==> src/rtl/sram_fifo_ctrl_if.sv <==
// Push/pop stream bundle between a FIFO user (master) and sram_fifo_ctrl (slave).
// Carries both valid/ready handshakes plus the occupancy count.
interface sram_fifo_ctrl_if #(
  parameter int DATA_WIDTH = 2,
  parameter int ADDR_WIDTH = 4
);
  logic                  in_valid;
  logic                  in_ready;
  logic [DATA_WIDTH-1:0] in_data;
  logic                  out_valid;
  logic                  out_ready;
  logic [DATA_WIDTH-1:0] out_data;
  logic [ADDR_WIDTH:0]   count;

  modport master (
    output in_valid, in_data, out_ready,
    input  in_ready, out_valid, out_data, count
  );

  modport slave (
    input  in_valid, in_data, out_ready,
    output in_ready, out_valid, out_data, count
  );
endinterface

==> src/rtl/sram_fifo_ctrl.sv <==
// FIFO on a 1W/1R SRAM macro with a 2-entry prefetch buffer; push-to-out_valid 3 edges, 1 word/cycle sustained.
// Backpressure: in_ready drops when the macro holds RAM_DEPTH words; out_data holds while out_ready is low.
module sram_fifo_ctrl #(
  parameter int DATA_WIDTH = 2,
  parameter int ADDR_WIDTH = 4
) (
  input  logic                  clk,
  input  logic                  rstb,
  sram_fifo_ctrl_if.slave       bus,
  output logic                  csb0,
  output logic                  web0,
  output logic [ADDR_WIDTH-1:0] addr0,
  output logic [DATA_WIDTH-1:0] din0,
  output logic                  csb1,
  output logic [ADDR_WIDTH-1:0] addr1,
  input  logic [DATA_WIDTH-1:0] dout1
);
  localparam int RAM_DEPTH = 1 << ADDR_WIDTH;
  localparam logic [ADDR_WIDTH:0] MEM_FULL = (ADDR_WIDTH+1)'(RAM_DEPTH);

  logic [ADDR_WIDTH-1:0] wptr;
  logic [ADDR_WIDTH-1:0] rptr;
  logic [ADDR_WIDTH:0]   mem_cnt;
  logic                  rd_pend;
  logic [DATA_WIDTH-1:0] obuf [2];
  logic                  ob_head;
  logic                  ob_tail;
  logic [1:0]            ob_cnt;

  logic                  push;
  logic                  pop;
  logic                  rd_issue;
  logic [2:0]            ob_occ;

  assign bus.in_ready  = rstb && (mem_cnt < MEM_FULL);
  assign push          = bus.in_valid && bus.in_ready;
  assign bus.out_valid = (ob_cnt != 2'd0);
  assign pop           = bus.out_valid && bus.out_ready;
  assign bus.out_data  = obuf[ob_head];

  // A read in flight already owns an obuf slot, so it counts toward occupancy.
  assign ob_occ   = {1'b0, ob_cnt} + {2'b00, rd_pend};
  assign rd_issue = rstb && (mem_cnt != '0) && (ob_occ < (3'd2 + {2'b00, pop}));

  assign csb0  = !push;
  assign web0  = !push;
  assign addr0 = wptr;
  assign din0  = bus.in_data;
  assign csb1  = !rd_issue;
  assign addr1 = rptr;

  assign bus.count = mem_cnt + (ADDR_WIDTH+1)'(rd_pend) + (ADDR_WIDTH+1)'(ob_cnt);

  always_ff @(posedge clk or negedge rstb) begin
    if (!rstb) begin
      wptr    <= '0;
      rptr    <= '0;
      mem_cnt <= '0;
      rd_pend <= 1'b0;
      ob_head <= 1'b0;
      ob_tail <= 1'b0;
      ob_cnt  <= 2'd0;
      obuf[0] <= '0;
      obuf[1] <= '0;
    end else begin
      if (push) begin
        wptr <= wptr + ADDR_WIDTH'(1);
      end
      if (rd_issue) begin
        rptr <= rptr + ADDR_WIDTH'(1);
      end
      rd_pend <= rd_issue;
      mem_cnt <= mem_cnt + (ADDR_WIDTH+1)'(push) - (ADDR_WIDTH+1)'(rd_issue);
      // dout1 settles after the negedge, so the word read last cycle is valid here.
      if (rd_pend) begin
        obuf[ob_tail] <= dout1;
        ob_tail       <= ~ob_tail;
      end
      if (pop) begin
        ob_head <= ~ob_head;
      end
      ob_cnt <= ob_cnt + {1'b0, rd_pend} - {1'b0, pop};
    end
  end

  a_no_port_collision: assert property (@(posedge clk) disable iff (!rstb)
    !(push && rd_issue && (wptr == rptr)));

  a_no_obuf_overflow: assert property (@(posedge clk) disable iff (!rstb)
    !(rd_pend && !pop && (ob_cnt == 2'd2)));
endmodule

==> src/flat_wrapper.sv <==
// flat-port wrapper written by rule: the top's interface ports become plain ports
module sram_fifo_ctrl_flat 
#(
  parameter int DATA_WIDTH = 2,
  parameter int ADDR_WIDTH = 4
)
  (clk, rstb, csb0, web0, addr0, din0, csb1, addr1, dout1, bus_in_valid, bus_in_data, bus_out_ready, bus_in_ready, bus_out_valid, bus_out_data, bus_count);
  sram_fifo_ctrl_if #(.DATA_WIDTH(DATA_WIDTH), .ADDR_WIDTH(ADDR_WIDTH)) bus_i ();
  input  logic clk;
  input  logic rstb;
  output logic csb0;
  output logic web0;
  output logic [ADDR_WIDTH-1:0] addr0;
  output logic [DATA_WIDTH-1:0] din0;
  output logic csb1;
  output logic [ADDR_WIDTH-1:0] addr1;
  input  logic [DATA_WIDTH-1:0] dout1;
  input wire logic [$bits(bus_i.in_valid)-1:0] bus_in_valid;
  input wire logic [$bits(bus_i.in_data)-1:0] bus_in_data;
  input wire logic [$bits(bus_i.out_ready)-1:0] bus_out_ready;
  output wire logic [$bits(bus_i.in_ready)-1:0] bus_in_ready;
  output wire logic [$bits(bus_i.out_valid)-1:0] bus_out_valid;
  output wire logic [$bits(bus_i.out_data)-1:0] bus_out_data;
  output wire logic [$bits(bus_i.count)-1:0] bus_count;
  assign bus_i.in_valid = bus_in_valid;
  assign bus_i.in_data = bus_in_data;
  assign bus_i.out_ready = bus_out_ready;
  assign bus_in_ready = bus_i.in_ready;
  assign bus_out_valid = bus_i.out_valid;
  assign bus_out_data = bus_i.out_data;
  assign bus_count = bus_i.count;
  sram_fifo_ctrl #(.DATA_WIDTH(DATA_WIDTH), .ADDR_WIDTH(ADDR_WIDTH)) u_core (.clk(clk), .rstb(rstb), .bus(bus_i), .csb0(csb0), .web0(web0), .addr0(addr0), .din0(din0), .csb1(csb1), .addr1(addr1), .dout1(dout1));
endmodule
==> config.mk <==
export PLATFORM = ihp-sg13g2
export DESIGN_NAME = sram_fifo_ctrl_flat
export DESIGN_NICKNAME = d
export VERILOG_FILES = /design/src/rtl/sram_fifo_ctrl_if.sv /design/src/rtl/sram_fifo_ctrl.sv /design/src/flat_wrapper.sv
export SDC_FILE = /design/constraint.sdc
export NUM_CORES = 1
export LEC_CHECK = 0
export ABC_AREA = 0
export BUFFER_PORTS_ARGS = -buffer_cell sg13g2_buf_2
export CORE_MARGIN = 20
export CORE_UTILIZATION = 54
export CTS_BUF_LIST = sg13g2_buf_16
export CTS_CLUSTER_SIZE = 5
export DETAILED_ROUTE_END_ITERATION = 10
export GPL_ROUTABILITY_DRIVEN = 0
export PLACE_DENSITY = 0.83
export SYNTH_ARGS = -nofsm -noshare
export SYNTH_HDL_FRONTEND = slang
export SYNTH_SLANG_ARGS = --single-unit
export TNS_END_PERCENT = 10
==> constraint.sdc <==
create_clock -name clk -period 1.37 [get_ports clk]
set_input_delay 0.274 -clock clk [delete_from_list [all_inputs] [get_ports clk]]
set_output_delay 0.274 -clock clk [all_outputs]
set_load 0.005 [all_outputs]
# Yosys cells after proc, flatten, opt, wreduce, memory -nomap -nowiden

Cells that the tools add are included.

Flip-flop bits (word level): 22
Latch bits: 0
Bits in writable memories: 0
Memory bits (read-only): 0
Input port bits: 8
Output and inout bits: 22
Memories kept: 0

Add/subtract/negate cells: 10
Multiply operators: 0
Div/mod/pow operators: 0
Order comparisons: 5
Eq/ne operators: 0
Shift operators: 0
Mux-type cells: 6
Bitwise operators: 4
Reduce and logical (&&, ||, !) cells: 10

Operators with widths:

| kind                  | number |
|---|---|
| $add A5 B1 Y5         | 2 |
| $add A4 B1 Y4 const B | 2 |
| $mux W2               | 4 |
| $logic_and A1 B1 Y1   | 6 |
| $add A5 B2 Y5         | 1 |
| $lt A5 B5 Y1 const B  | 1 |
| $reduce_bool A5 Y1    | 1 |
| $sub A5 B1 Y5         | 1 |
| $bwmux W4             | 1 |
| $ge A2 B2 Y1 const B  | 2 |
| $not A1 Y2            | 2 |
| $add A2 B1 Y3         | 1 |
| $add A2 B1 Y3 const A | 1 |
| $lt A3 B3 Y1          | 1 |
| $add A2 B1 Y2         | 1 |
| $demux W2 S1          | 1 |
| $logic_not A1 Y1      | 2 |
| $lt A2 B1 Y1 const B  | 1 |
| $not A1 Y1            | 2 |
| $reduce_bool A2 Y1    | 1 |
| $sub A2 B1 Y2         | 1 |

# Logic depth before layout (Yosys ltp)

Gate-level depths: netlist (run 1).

Depth after elaboration: 6
Depth in mapped cells: 7
Depth with buffers taken out: 7

# Worst setup path after synthesis (run 1)

No wires, ideal clock.

Kind: register to register
Start: reg u_core.ob_cnt[0]
End: reg u_core.rptr[3] (netlist: u_core.addr1[3])
Setup time: 0.122 ns
Arrival: 0.972 ns
Data required time: 1.248 ns
Slack: 0.275 ns
Stages on the path, launching flop included: 7
Period minus slack after synthesis: 1.095 ns
Cells stage by stage: dfrbpq_1 nand2b_2 a21o_1 a221oi_1 buf_4 nand4_1 xnor2_1

Word-level cells in the longest chain between the ends: 5
Elaborated cells between the ends (all ways): 6

RTL lines:

| element                | RTL line             | source |
|---|---|---|
| from (decl)            | sram_fifo_ctrl.sv:28 | `logic [1:0] ob_cnt;` |
| from (signal assigned) | sram_fifo_ctrl.sv:82 | `ob_cnt <= ob_cnt + {1'b0, rd_pend} - {1'b0, pop};` |
| $reduce_bool A2 Y1     | sram_fifo_ctrl.sv:37 | `assign bus.out_valid = (ob_cnt != 2'd0);` |
| $logic_and A1 B1 Y1    | sram_fifo_ctrl.sv:38 | `assign pop = bus.out_valid && bus.out_ready;` |
| $add A2 B1 Y3          | sram_fifo_ctrl.sv:43 | `assign rd_issue = rstb && (mem_cnt != '0) && (ob_occ < (3'd2 + {2'b00, pop}));` |
| $lt A3 B3 Y1 *         | sram_fifo_ctrl.sv:43 |  |
| $logic_and A1 B1 Y1 *  | sram_fifo_ctrl.sv:43 |  |
| net u_core.rd_issue    | sram_fifo_ctrl.sv:32 | `logic rd_issue;` |
| to (signal assigned)   | sram_fifo_ctrl.sv:70 | `rptr <= rptr + ADDR_WIDTH'(1);` |
| to (decl)              | sram_fifo_ctrl.sv:22 | `logic [ADDR_WIDTH-1:0] rptr;` |

The timed path passes the listed nets; every way through them passes the cells marked *.
A chain may end at the register's enable or synchronous reset.

# Worst setup path after layout (run 1)

Start: reg u_core.mem_cnt[0]
End: out bus_count[4]

Word-level cells in the longest chain between the ends: 2

RTL lines:

| element                | RTL line             | source |
|---|---|---|
| from (decl)            | sram_fifo_ctrl.sv:23 | `logic [ADDR_WIDTH:0] mem_cnt;` |
| from (signal assigned) | sram_fifo_ctrl.sv:73 | `mem_cnt <= mem_cnt + (ADDR_WIDTH+1)'(push) - (ADDR_WIDTH+1)'(rd_issue);` |
| $add A5 B1 Y5          | sram_fifo_ctrl.sv:52 | `assign bus.count = mem_cnt + (ADDR_WIDTH+1)'(rd_pend) + (ADDR_WIDTH+1)'(ob_cnt);` |
| $add A5 B2 Y5          | sram_fifo_ctrl.sv:52 |  |
| to (decl)              | flat_wrapper.sv:24   | `output wire logic [$bits(bus_i.count)-1:0] bus_count;` |

Every way passes these cells.

==> impl_metrics.json, run 1 <==
{
  "syn2layout_area_growth_pct": 19.1,
  "htree_levels": 2,
  "antenna_found_initial": 0,
  "status": "completed",
  "required_ns": 1.10,
  "numCtsBuffers": 5,
  "grt_max_degree": 9,
  "crit_path_end_kind": "output port",
  "track_usage_pct": 4.98,
  "die_x_microns": 104,
  "fillerInstances": 171,
  "via_per_inst": 5.79,
  "worstPathMaxFanout": 4,
  "drtIter0Drc": 48,
  "yosysWarnings": 1,
  "max_cap_viol_count": 0,
  "multiInputGateArea_sq_um": 927,
  "fin_area_sq_um": 2600,
  "insertion_delay_ns": 0.13,
  "crit_path_start_kind": "register",
  "num_tap_cells": 0,
  "synthDistinctLibCells": 28,
  "layout-drive-gt1-share_pct": 26.5,
  "worst_slew_pin_slew_ns": 0.226,
  "antenna_cells_inserted": 0,
  "routed_wl_microns": 3510,
  "wl_metal4_microns": 22,
  "clockBufferDepth": 2,
  "fin_worst_skew_ns": 0.00171,
  "synth.avg_cell_area_sq_um": 18.6,
  "fmax_mhz": 774,
  "yosysSeqAreaShare_pct": 49.4,
  "nets": 159,
  "rows": 16,
  "gr-total-overflow": 0,
  "route.metal3.wl_microns": 1540,
  "clk_pin_slew_ns": 0.02,
  "synth_fp_nets": 125,
  "place_area_sq_um": 2330,
  "fin_setup_tns_ns": 0,
  "io_pins": 30,
  "wl_per_cell_microns": 23.3,
  "metal2Wirelength_microns": 1950,
  "cts_root_buf": "buf_16",
  "p_leak_nw": 98.7,
  "initial_core_util_pct": 56.9,
  "layout_common_cells": "buf_2, dfrbpq_1, xnor2_1",
  "crit_end": "bus_count[4]",
  "netlist_instances": 117,
  "grt_first_pass_wirelength_microns": 5920,
  "power_density_nw_per_um2": 1280,
  "rrSetupSlack_ns": 0.21,
  "period_share_pct": 94.3,
  "core_region_area_sq_um": 3830,
  "critical_path_arrival_ns": 1.02,
  "dp_hpwl_microns": 2800,
  "layout_commonest_cell": "buf_2",
  "regArea_sq_um": 1080,
  "drtPass1Iterations": 4,
  "die_h_microns": 104,
  "r2r_cells": 7,
  "r2r-start": "u_core.mem_cnt[0]",
  "vdd_drop_max_mv": 5.73,
  "drc": 0,
  "reg2reg_to": "u_core.mem_cnt[2]",
  "setup_viol": 0,
  "fp.dieArea_sq_um": 10700,
  "syn_area_sq_um": 2180,
  "drv_fanout": 0,
  "period_needed_ns": 1.29,
  "rsz0062_at_grt": "no",
  "ant_nets": 0,
  "hold_class": "register to register",
  "routed.top_layer": "Metal4",
  "cts_tree": "done",
  "maxSlewHeadroom_pct": 91.0,
  "ys_ff_latch": 22,
  "crit_start": "u_core.mem_cnt[0]",
  "clock-sinks": 22,
  "hold_violations": 0,
  "io_buffers": 25,
  "vias": 875,
  "drv_slew": 0,
  "grt_pass1_vias": 911,
  "critPathKind": "register to output port"
}
==> how the worst min path moves through the flow <==
| stage | start | to | cells past startpoint |
|---|---|---|---|
| 2_1_floorplan | u_core.addr0[3] | u_core.addr0[3] | 1 |
| 5_1_grt | u_core.addr0[3] | u_core.addr0[3] | 1 |
| 6_report | u_core.addr1[3] | u_core.addr1[3] | 1 |
| 4_1_cts | u_core.addr1[3] | u_core.addr1[3] | 1 |
| 3_3_place_gp | u_core.addr0[3] | u_core.addr0[3] | 1 |
| 3_5_place_dp | u_core.addr1[3] | u_core.addr1[3] | 1 |
==> cell usage after synthesis <==
master / instances / area [sq um]
a21o_1: 4 / 50.8
a21oi_1: 7 / 63.5
a221oi_1: 3 / 43.5
a22oi_1: 1 / 10.8
and2_1: 3 / 27.2
and4_1: 2 / 29.0
and4_2: 1 / 16.3
buf_1: 3 / 21.8
buf_2: 1 / 9.07
buf_4: 1 / 14.5
buf_8: 4 / 94.3
dfrbpq_1: 22 / 1080
inv_1: 7 / 38.1
inv_2: 1 / 7.26
mux2_1: 6 / 109
mux2_2: 1 / 20.0
nand2_1: 7 / 50.8
nand2b_1: 1 / 9.07
nand2b_2: 1 / 14.5
nand3_1: 5 / 45.4
nand4_1: 1 / 10.9
nor2_1: 7 / 50.8
nor2b_1: 2 / 18.1
nor3_1: 1 / 9.07
o21ai_1: 3 / 27.2
or2_2: 2 / 21.8
xnor2_1: 15 / 218
xor2_1: 5 / 72.6
==> logic make-up after synthesis <==
family / synth area share [%]
XOR/XNOR: 13.3
buffers and inverters: 8.49
AND/OR/NAND/NOR: 13.9
AO/OA/AOI/OAI: 8.98
multiplexers: 5.91
flip-flops: 49.4
==> final cells by class <==
type	instances	share of cell area, %
Multi-Input combinational cell	78	35.7
Sequential cell	22	41.6
Clock inverter	2	0.419
Inverter	8	1.75
Timing Repair Buffer	36	11.9
Clock buffer	5	8.73
==> through the flow <==
| step | hold slack, ns | instances | total power [mW] | util [%] | setup WS (ns) |
|---|---|---|---|---|---|
| finish | 0.277 | 151 | 3.31 | 67.8 | 0.0778 |
| global route | 0.294 | 151 | 3.52 | 67.8 | 0.00943 |
| CTS | 0.280 | 149 | 3.33 | 67.1 | 0.0152 |
| detailed placement | 0.274 | 142 | 2.59 | 60.9 | 0.0676 |
| global placement | 0.267 | 142 | 2.54 | 60.9 | 0.106 |
| floorplan | 0.264 | 117 | 2.24 | - | 0.275 |
==> registers in the layout, summed over array words and instances, names as in the netlist <==
signal and cells:
u_core.mem_cnt 5, u_core.ob_tail 1, u_core.obuf 4, u_core.rd_pend 1, u_core.ob_head 1, u_core.ob_cnt 2
u_core.addr1 4, u_core.addr0 4
==> metal layers <==
layer	global-route usage, %	vias to the layer above
Metal2	13.5	394
Metal4	0.0458	0
Metal5	0	-
Metal3	7.23	8
Metal1	-	473
==> repair_timing <==
action | in CTS | in global routing
gates cloned | 0 | 0
hold endpoints to repair | 0 | 0
pin swaps | 0 | 1
endpoints found under the setup margin | 1 | 2
hold buffers | 0 | 0
setup buffers | 0 | 2
resized for setup | 1 | 3
==> where the power goes <==
part | total, mW | internal [mW] | switching [mW]
Combinational | 1.05 | 0.609 | 0.441
Sequential | 1.53 | 1.32 | 0.211
Clock | 0.730 | 0.535 | 0.195
Total | 3.31 | 2.47 | 0.846
==> worst max-delay path: stages (launching register included) <==
cell,delay [ns]
dfrbpq_1,0.22
a21o_1,0.13
o21ai_1,0.10
a21oi_2,0.12
nand3_1,0.11
xnor2_1,0.12
buf_2,0.09
Power figures use the tool's default switching activity.
==> run 2, diff against run 1 <==
--- a/config.mk
+++ b/config.mk
@@ -7,13 +7,13 @@
 export LEC_CHECK = 0
 export ABC_AREA = 0
 export BUFFER_PORTS_ARGS = -buffer_cell sg13g2_buf_2
-export CORE_MARGIN = 20
-export CORE_UTILIZATION = 54
+export CORE_AREA = 20 20 83 86
 export CTS_BUF_LIST = sg13g2_buf_16
 export CTS_CLUSTER_SIZE = 5
 export DETAILED_ROUTE_END_ITERATION = 10
+export DIE_AREA = 0 0 103 106
 export GPL_ROUTABILITY_DRIVEN = 0
-export PLACE_DENSITY = 0.83
+export PLACE_DENSITY = 0.85
 export SYNTH_ARGS = -nofsm -noshare
 export SYNTH_HDL_FRONTEND = slang
 export SYNTH_SLANG_ARGS = --single-unit
==> constraint.sdc (replaced) <==
create_clock -name clk -period 1.7 [get_ports clk]
set_input_delay 0.34 -clock clk [delete_from_list [all_inputs] [get_ports clk]]
set_output_delay 0.34 -clock clk [all_outputs]
set_load 0.005 [all_outputs]
==> run 2 against run 1 <==
Clock-buffer cell count unchanged. Total power down 20%. Sequential power down 18%. Non-clock buffer count down 4. Critical endpoint unchanged. Cell count down 2.6%. Hold slack worse by 0.0020 ns. Sequential share of layout area up 0.61 points. Highest routed layer unchanged. Flip-flop and latch count unchanged. First-iteration DRC count down 42%. Utilization down 0.063 points. Register-to-register slack better by 0.18 ns. Combinational power down 24%.
==> impl_metrics.json, run 2 (synthesis results as in run 1) <==
{
  "placedCellCount": 140,
  "regMostFlops": "u_core.mem_cnt",
  "rrSetupSlack_ns": 0.39,
  "num_tap_cells": 0,
  "syn2layout_area_growth_pct": 17.2,
  "critPathKind": "register to output port",
  "reg2reg_to": "u_core.addr1[3]",
  "routed_wl_microns": 3640,
  "drtPass1Iterations": 5,
  "critical_path_arrival_ns": 1.12,
  "drv_slew": 0,
  "rows": 16,
  "wl_per_cell_microns": 24.8,
  "critPathBufInv": 1,
  "die_x_microns": 103,
  "clockBufferDepth": 2,
  "fmax_mhz": 686,
  "drtIter0Drc": 28,
  "fin_area_sq_um": 2560,
  "grt_pass1_vias": 935,
  "io_pins": 30,
  "clock-sinks": 22,
  "cts_resized": 0,
  "htree_levels": 2,
  "routed.top_layer": "Metal4",
  "post-route-util_pct": 67.7,
  "antenna_found_initial": 0,
  "nets": 155,
  "status": "completed",
  "track_usage_pct": 5.06,
  "pre_cts_slack_ns": 0.275,
  "maxSlewHeadroom_pct": 91.0,
  "min_from": "u_core.addr0[3]",
  "via_per_inst": 5.90,
  "cp_slowest_cell": "dfrbpq_1",
  "hold_class": "register to register",
  "route.metal3.wl_microns": 1600,
  "power_density_nw_per_um2": 1030,
  "vias": 868,
  "max_stage_delay_ns": 0.27,
  "rsz0062_at_grt": "no",
  "hold_violations": 0,
  "die_h_microns": 106,
  "cpLargestDelayFamily": "compound AO/OA/AOI/OAI gates",
  "period_needed_ns": 1.46,
  "fp.dieArea_sq_um": 10900,
  "initial_core_util_pct": 57.8,
  "required_ns": 1.36,
  "postCtsSetupRepairBufs": 0,
  "metal2Wirelength_microns": 2000,
  "r2r-start": "u_core.ob_cnt[0]",
  "fin_worst_skew_ns": 0.00161,
  "min_to": "u_core.addr0[3]",
  "numCtsBuffers": 5,
  "place_area_sq_um": 2320,
  "max_cap_viol_count": 0,
  "gr-total-overflow": 0,
  "cts_tree": "done",
  "dp_hpwl_microns": 2720,
  "fin_cells": 147,
  "setup_viol": 0,
  "crit_path_end_kind": "output port",
  "p_leak_nw": 93.9,
  "layout_setup_ws_ns": 0.242,
  "fin_setup_tns_ns": 0,
  "core_region_area_sq_um": 3770,
  "ctsHoldBuffers": 0,
  "period_share_pct": 85.8,
  "io_buffers": 25,
  "whs_path_depth": 1,
  "worstPathMaxFanout": 8,
  "vdd_drop_max_mv": 7.24,
  "worst_slew_pin_slew_ns": 0.227,
  "wl_metal4_microns": 44,
  "layout-drive-gt1-share_pct": 24.5,
  "antenna_cells_inserted": 0,
  "layout_commonest_cell": "buf_2",
  "crit_chain": "a21o_1 -> o21ai_1 -> a21oi_1 -> nand3_1 -> xnor2_1 -> buf_2",
  "grt_max_degree": 9,
  "largest_reg_flops": 5,
  "cts_root_buf": "buf_16",
  "drc": 0,
  "grt_first_pass_wirelength_microns": 5980,
  "insertion_delay_ns": 0.13,
  "ant_nets": 0,
  "drv_fanout": 0,
  "layout_common_cells": "buf_2, dfrbpq_1, xnor2_1",
  "clk_pin_slew_ns": 0.02,
  "r2r_cells": 6,
  "crit_path_start_kind": "register"
}
-- run 2: cell type report --
type	count	area, sq um
fillers	180	1220
flip-flops and latches	22	1080
multi-input cells	78	918
repair buffers	32	278
clock buffers	5	227
inverters	8	45.4
clock inverters	2	10.9
-- run 2: worst max-delay path by stage --
stage                                 start              end  slack [ns]  cells past startpoint
final                     u_core.mem_cnt[0]     bus_count[4]        0.24                      6
after floorplan               bus_out_ready             csb1        0.52                      5
after CTS                 u_core.mem_cnt[0]     bus_count[4]        0.22                      6
after detailed placement      bus_out_ready  u_core.addr1[3]        0.27                      7
after global routing      u_core.mem_cnt[0]     bus_count[4]        0.13                      6
after global placement        bus_out_ready  u_core.addr1[3]        0.35                      7
-- run 2: metal layers --
layer / global-route usage [%] / vias to the layer above
Metal2: 13.8 / 392
Metal1: - / 466
Metal4: 0.0460 / 0
Metal3: 7.34 / 10
Metal5: 0 / -
-- run 2: per-stage QoR --
step,hold slack [ns],power (mW)
final,0.275,2.65
after global routing,0.299,2.81
after CTS,0.277,2.68
after detailed placement,0.267,2.07
after global placement,0.265,2.03
after floorplan,0.264,1.80
-- run 2: power by group --
group / switching, mW / internal [mW] / total, mW
clock network: 0.161 / 0.431 / 0.593
logic: 0.333 / 0.470 / 0.803
registers: 0.185 / 1.06 / 1.25
==> run 3, diff against run 2 <==
--- a/config.mk
+++ b/config.mk
@@ -7,13 +7,13 @@
 export LEC_CHECK = 0
 export ABC_AREA = 0
 export BUFFER_PORTS_ARGS = -buffer_cell sg13g2_buf_2
-export CORE_AREA = 20 20 83 86
+export CORE_MARGIN = 20
+export CORE_UTILIZATION = 55
 export CTS_BUF_LIST = sg13g2_buf_16
 export CTS_CLUSTER_SIZE = 5
 export DETAILED_ROUTE_END_ITERATION = 10
-export DIE_AREA = 0 0 103 106
 export GPL_ROUTABILITY_DRIVEN = 0
-export PLACE_DENSITY = 0.85
+export PLACE_DENSITY = 0.84
 export SYNTH_ARGS = -nofsm -noshare
 export SYNTH_HDL_FRONTEND = slang
 export SYNTH_SLANG_ARGS = --single-unit
==> constraint.sdc (replaced) <==
create_clock -name clk -period 1.9 [get_ports clk]
set_input_delay 0.38 -clock clk [delete_from_list [all_inputs] [get_ports clk]]
set_output_delay 0.38 -clock clk [all_outputs]
set_load 0.005 [all_outputs]
==> run 3 against run 2 <==
Utilization up 4.3 points. Flip-flop and latch count unchanged. Via count down 3.6%. Die area down 2.9%. Setup slack better by 0.15 ns. Non-clock buffer count down 1. Global-route usage about the same. Clock power down 11%. Largest cell class unchanged.
==> impl_metrics.json, run 3 (synthesis results as in run 1) <==
{
  "status": "completed",
  "fin_setup_tns_ns": 0,
  "numCtsBuffers": 5,
  "wl_per_cell_microns": 24.7,
  "crit_path_start_kind": "register",
  "placedCellCount": 139,
  "nets": 154,
  "ctsHoldBuffers": 0,
  "crit_path_end_kind": "output port",
  "layout_common_cells": "buf_2, dfrbpq_1, xnor2_1",
  "ant_nets": 0,
  "regArea_sq_um": 1080,
  "rsz0062_at_grt": "no",
  "die_x_microns": 103,
  "io_pins": 30,
  "route.metal3.wl_microns": 1440,
  "layout-drive-gt1-share_pct": 24.7,
  "crit_chain": "a21o_1 -> o21ai_1 -> a21oi_1 -> nand3_1 -> xnor2_1 -> buf_2",
  "grt_max_degree": 9,
  "hold_slack_ns": 0.288,
  "cts_resized": 0,
  "cp_slowest_cell": "dfrbpq_1",
  "period_share_pct": 79.2,
  "num_tap_cells": 0,
  "vias": 837,
  "gr-total-overflow": 0,
  "fillerInstances": 150,
  "io_buffers": 25,
  "track_usage_pct": 5.09,
  "clock-sinks": 22,
  "fmax_mhz": 664,
  "layout_commonest_cell": "buf_2",
  "drc": 0,
  "clockBufferDepth": 2,
  "routed_wl_microns": 3610,
  "via_per_inst": 5.73,
  "required_ns": 1.52,
  "vdd_drop_max_mv": 3.64,
  "max_cap_viol_count": 0,
  "critPathKind": "register to output port",
  "worstPathMaxFanout": 8,
  "max_stage_delay_ns": 0.27,
  "fin_cells": 146,
  "largest_reg_flops": 5,
  "postCtsSetupRepairBufs": 0,
  "antenna_found_initial": 0,
  "syn2layout_area_growth_pct": 16.9,
  "metal2Wirelength_microns": 2160,
  "multiInputGateArea_sq_um": 918,
  "die_h_microns": 103,
  "initial_core_util_pct": 61.6,
  "power_density_nw_per_um2": 930,
  "cts_root_buf": "buf_16",
  "maxSlewHeadroom_pct": 90.6,
  "rows": 15,
  "drv_fanout": 0,
  "cts_tree": "done",
  "htree_levels": 2,
  "pre_cts_slack_ns": 0.468,
  "core_region_area_sq_um": 3540,
  "grt_first_pass_wirelength_microns": 5920,
  "worst_slew_pin_slew_ns": 0.237,
  "regMostFlops": "u_core.mem_cnt",
  "insertion_delay_ns": 0.13,
  "fp.dieArea_sq_um": 10600,
  "p_leak_nw": 83.2,
  "dp_hpwl_microns": 2790,
  "setup_viol": 0,
  "grt_pass1_vias": 928,
  "wl_metal4_microns": 10,
  "hold_class": "register to register",
  "period_needed_ns": 1.51,
  "critical_path_arrival_ns": 1.13,
  "hold_violations": 0,
  "drv_slew": 0,
  "clk_pin_slew_ns": 0.02,
  "fin_worst_skew_ns": 0.00166,
  "antenna_cells_inserted": 0,
  "drtIter0Drc": 38,
  "drtPass1Iterations": 4,
  "layout_setup_ws_ns": 0.395
}
[run 3: routing by layer]
layer	track usage (%)	up-vias	part of all wire (%)
Metal4	0	0	0.28
Metal3	7.32	4	40
Metal2	13.9	371	60
Metal5	0	-	0
Metal1	-	462	-
[run 3: power by group]
group / internal, mW / switching [mW]
Combinational: 0.420 / 0.314
Sequential: 0.952 / 0.157
Clock: 0.386 / 0.142
[run 3: worst max-delay path: cells and delay by family (launching register included)]
family	cells	cell delay, ns
AOI/OAI and AO/OA	3	0.39
and+or+nand+nor	1	0.14
DFF	1	0.27
xor gates and xnor gates	1	0.12
buffers and inverters	1	0.09
[run 3: final cells by class]
type                    instances  share of cell area, %
inverters                       8                   1.78
repair buffers                 31                   10.6
clock inverters                 2                  0.427
multi-input cells              78                   36.0
clock buffers                   5                   8.90
flip-flops and latches         22                   42.3
[run 3: worst paths after layout]
kind | start | end | slack (ns) | cells past startpoint
worst min register to register | u_core.addr0[3] | u_core.addr0[3] | 0.29 | 1
worst min-delay path | u_core.addr0[3] | u_core.addr0[3] | 0.29 | 1
min in group asynchronous | rstb | u_core.mem_cnt[1] | 0.46 | 1
worst max register to register | u_core.ob_cnt[0] | u_core.addr1[3] | 0.61 | 6
worst max-delay path | u_core.mem_cnt[0] | bus_count[4] | 0.39 | 6
max in group asynchronous | rstb | u_core.addr0[2] | 0.94 | 3
[run 3: per-stage QoR]
stage	util [%]	power [mW]	area [sq um]
5_1_grt	72.1	2.51	2550
3_3_place_gp	65.3	1.82	2310
3_5_place_dp	65.3	1.86	2310
2_1_floorplan	-	1.61	2180
4_1_cts	72.1	2.40	2550
6_report	72.1	2.37	2550
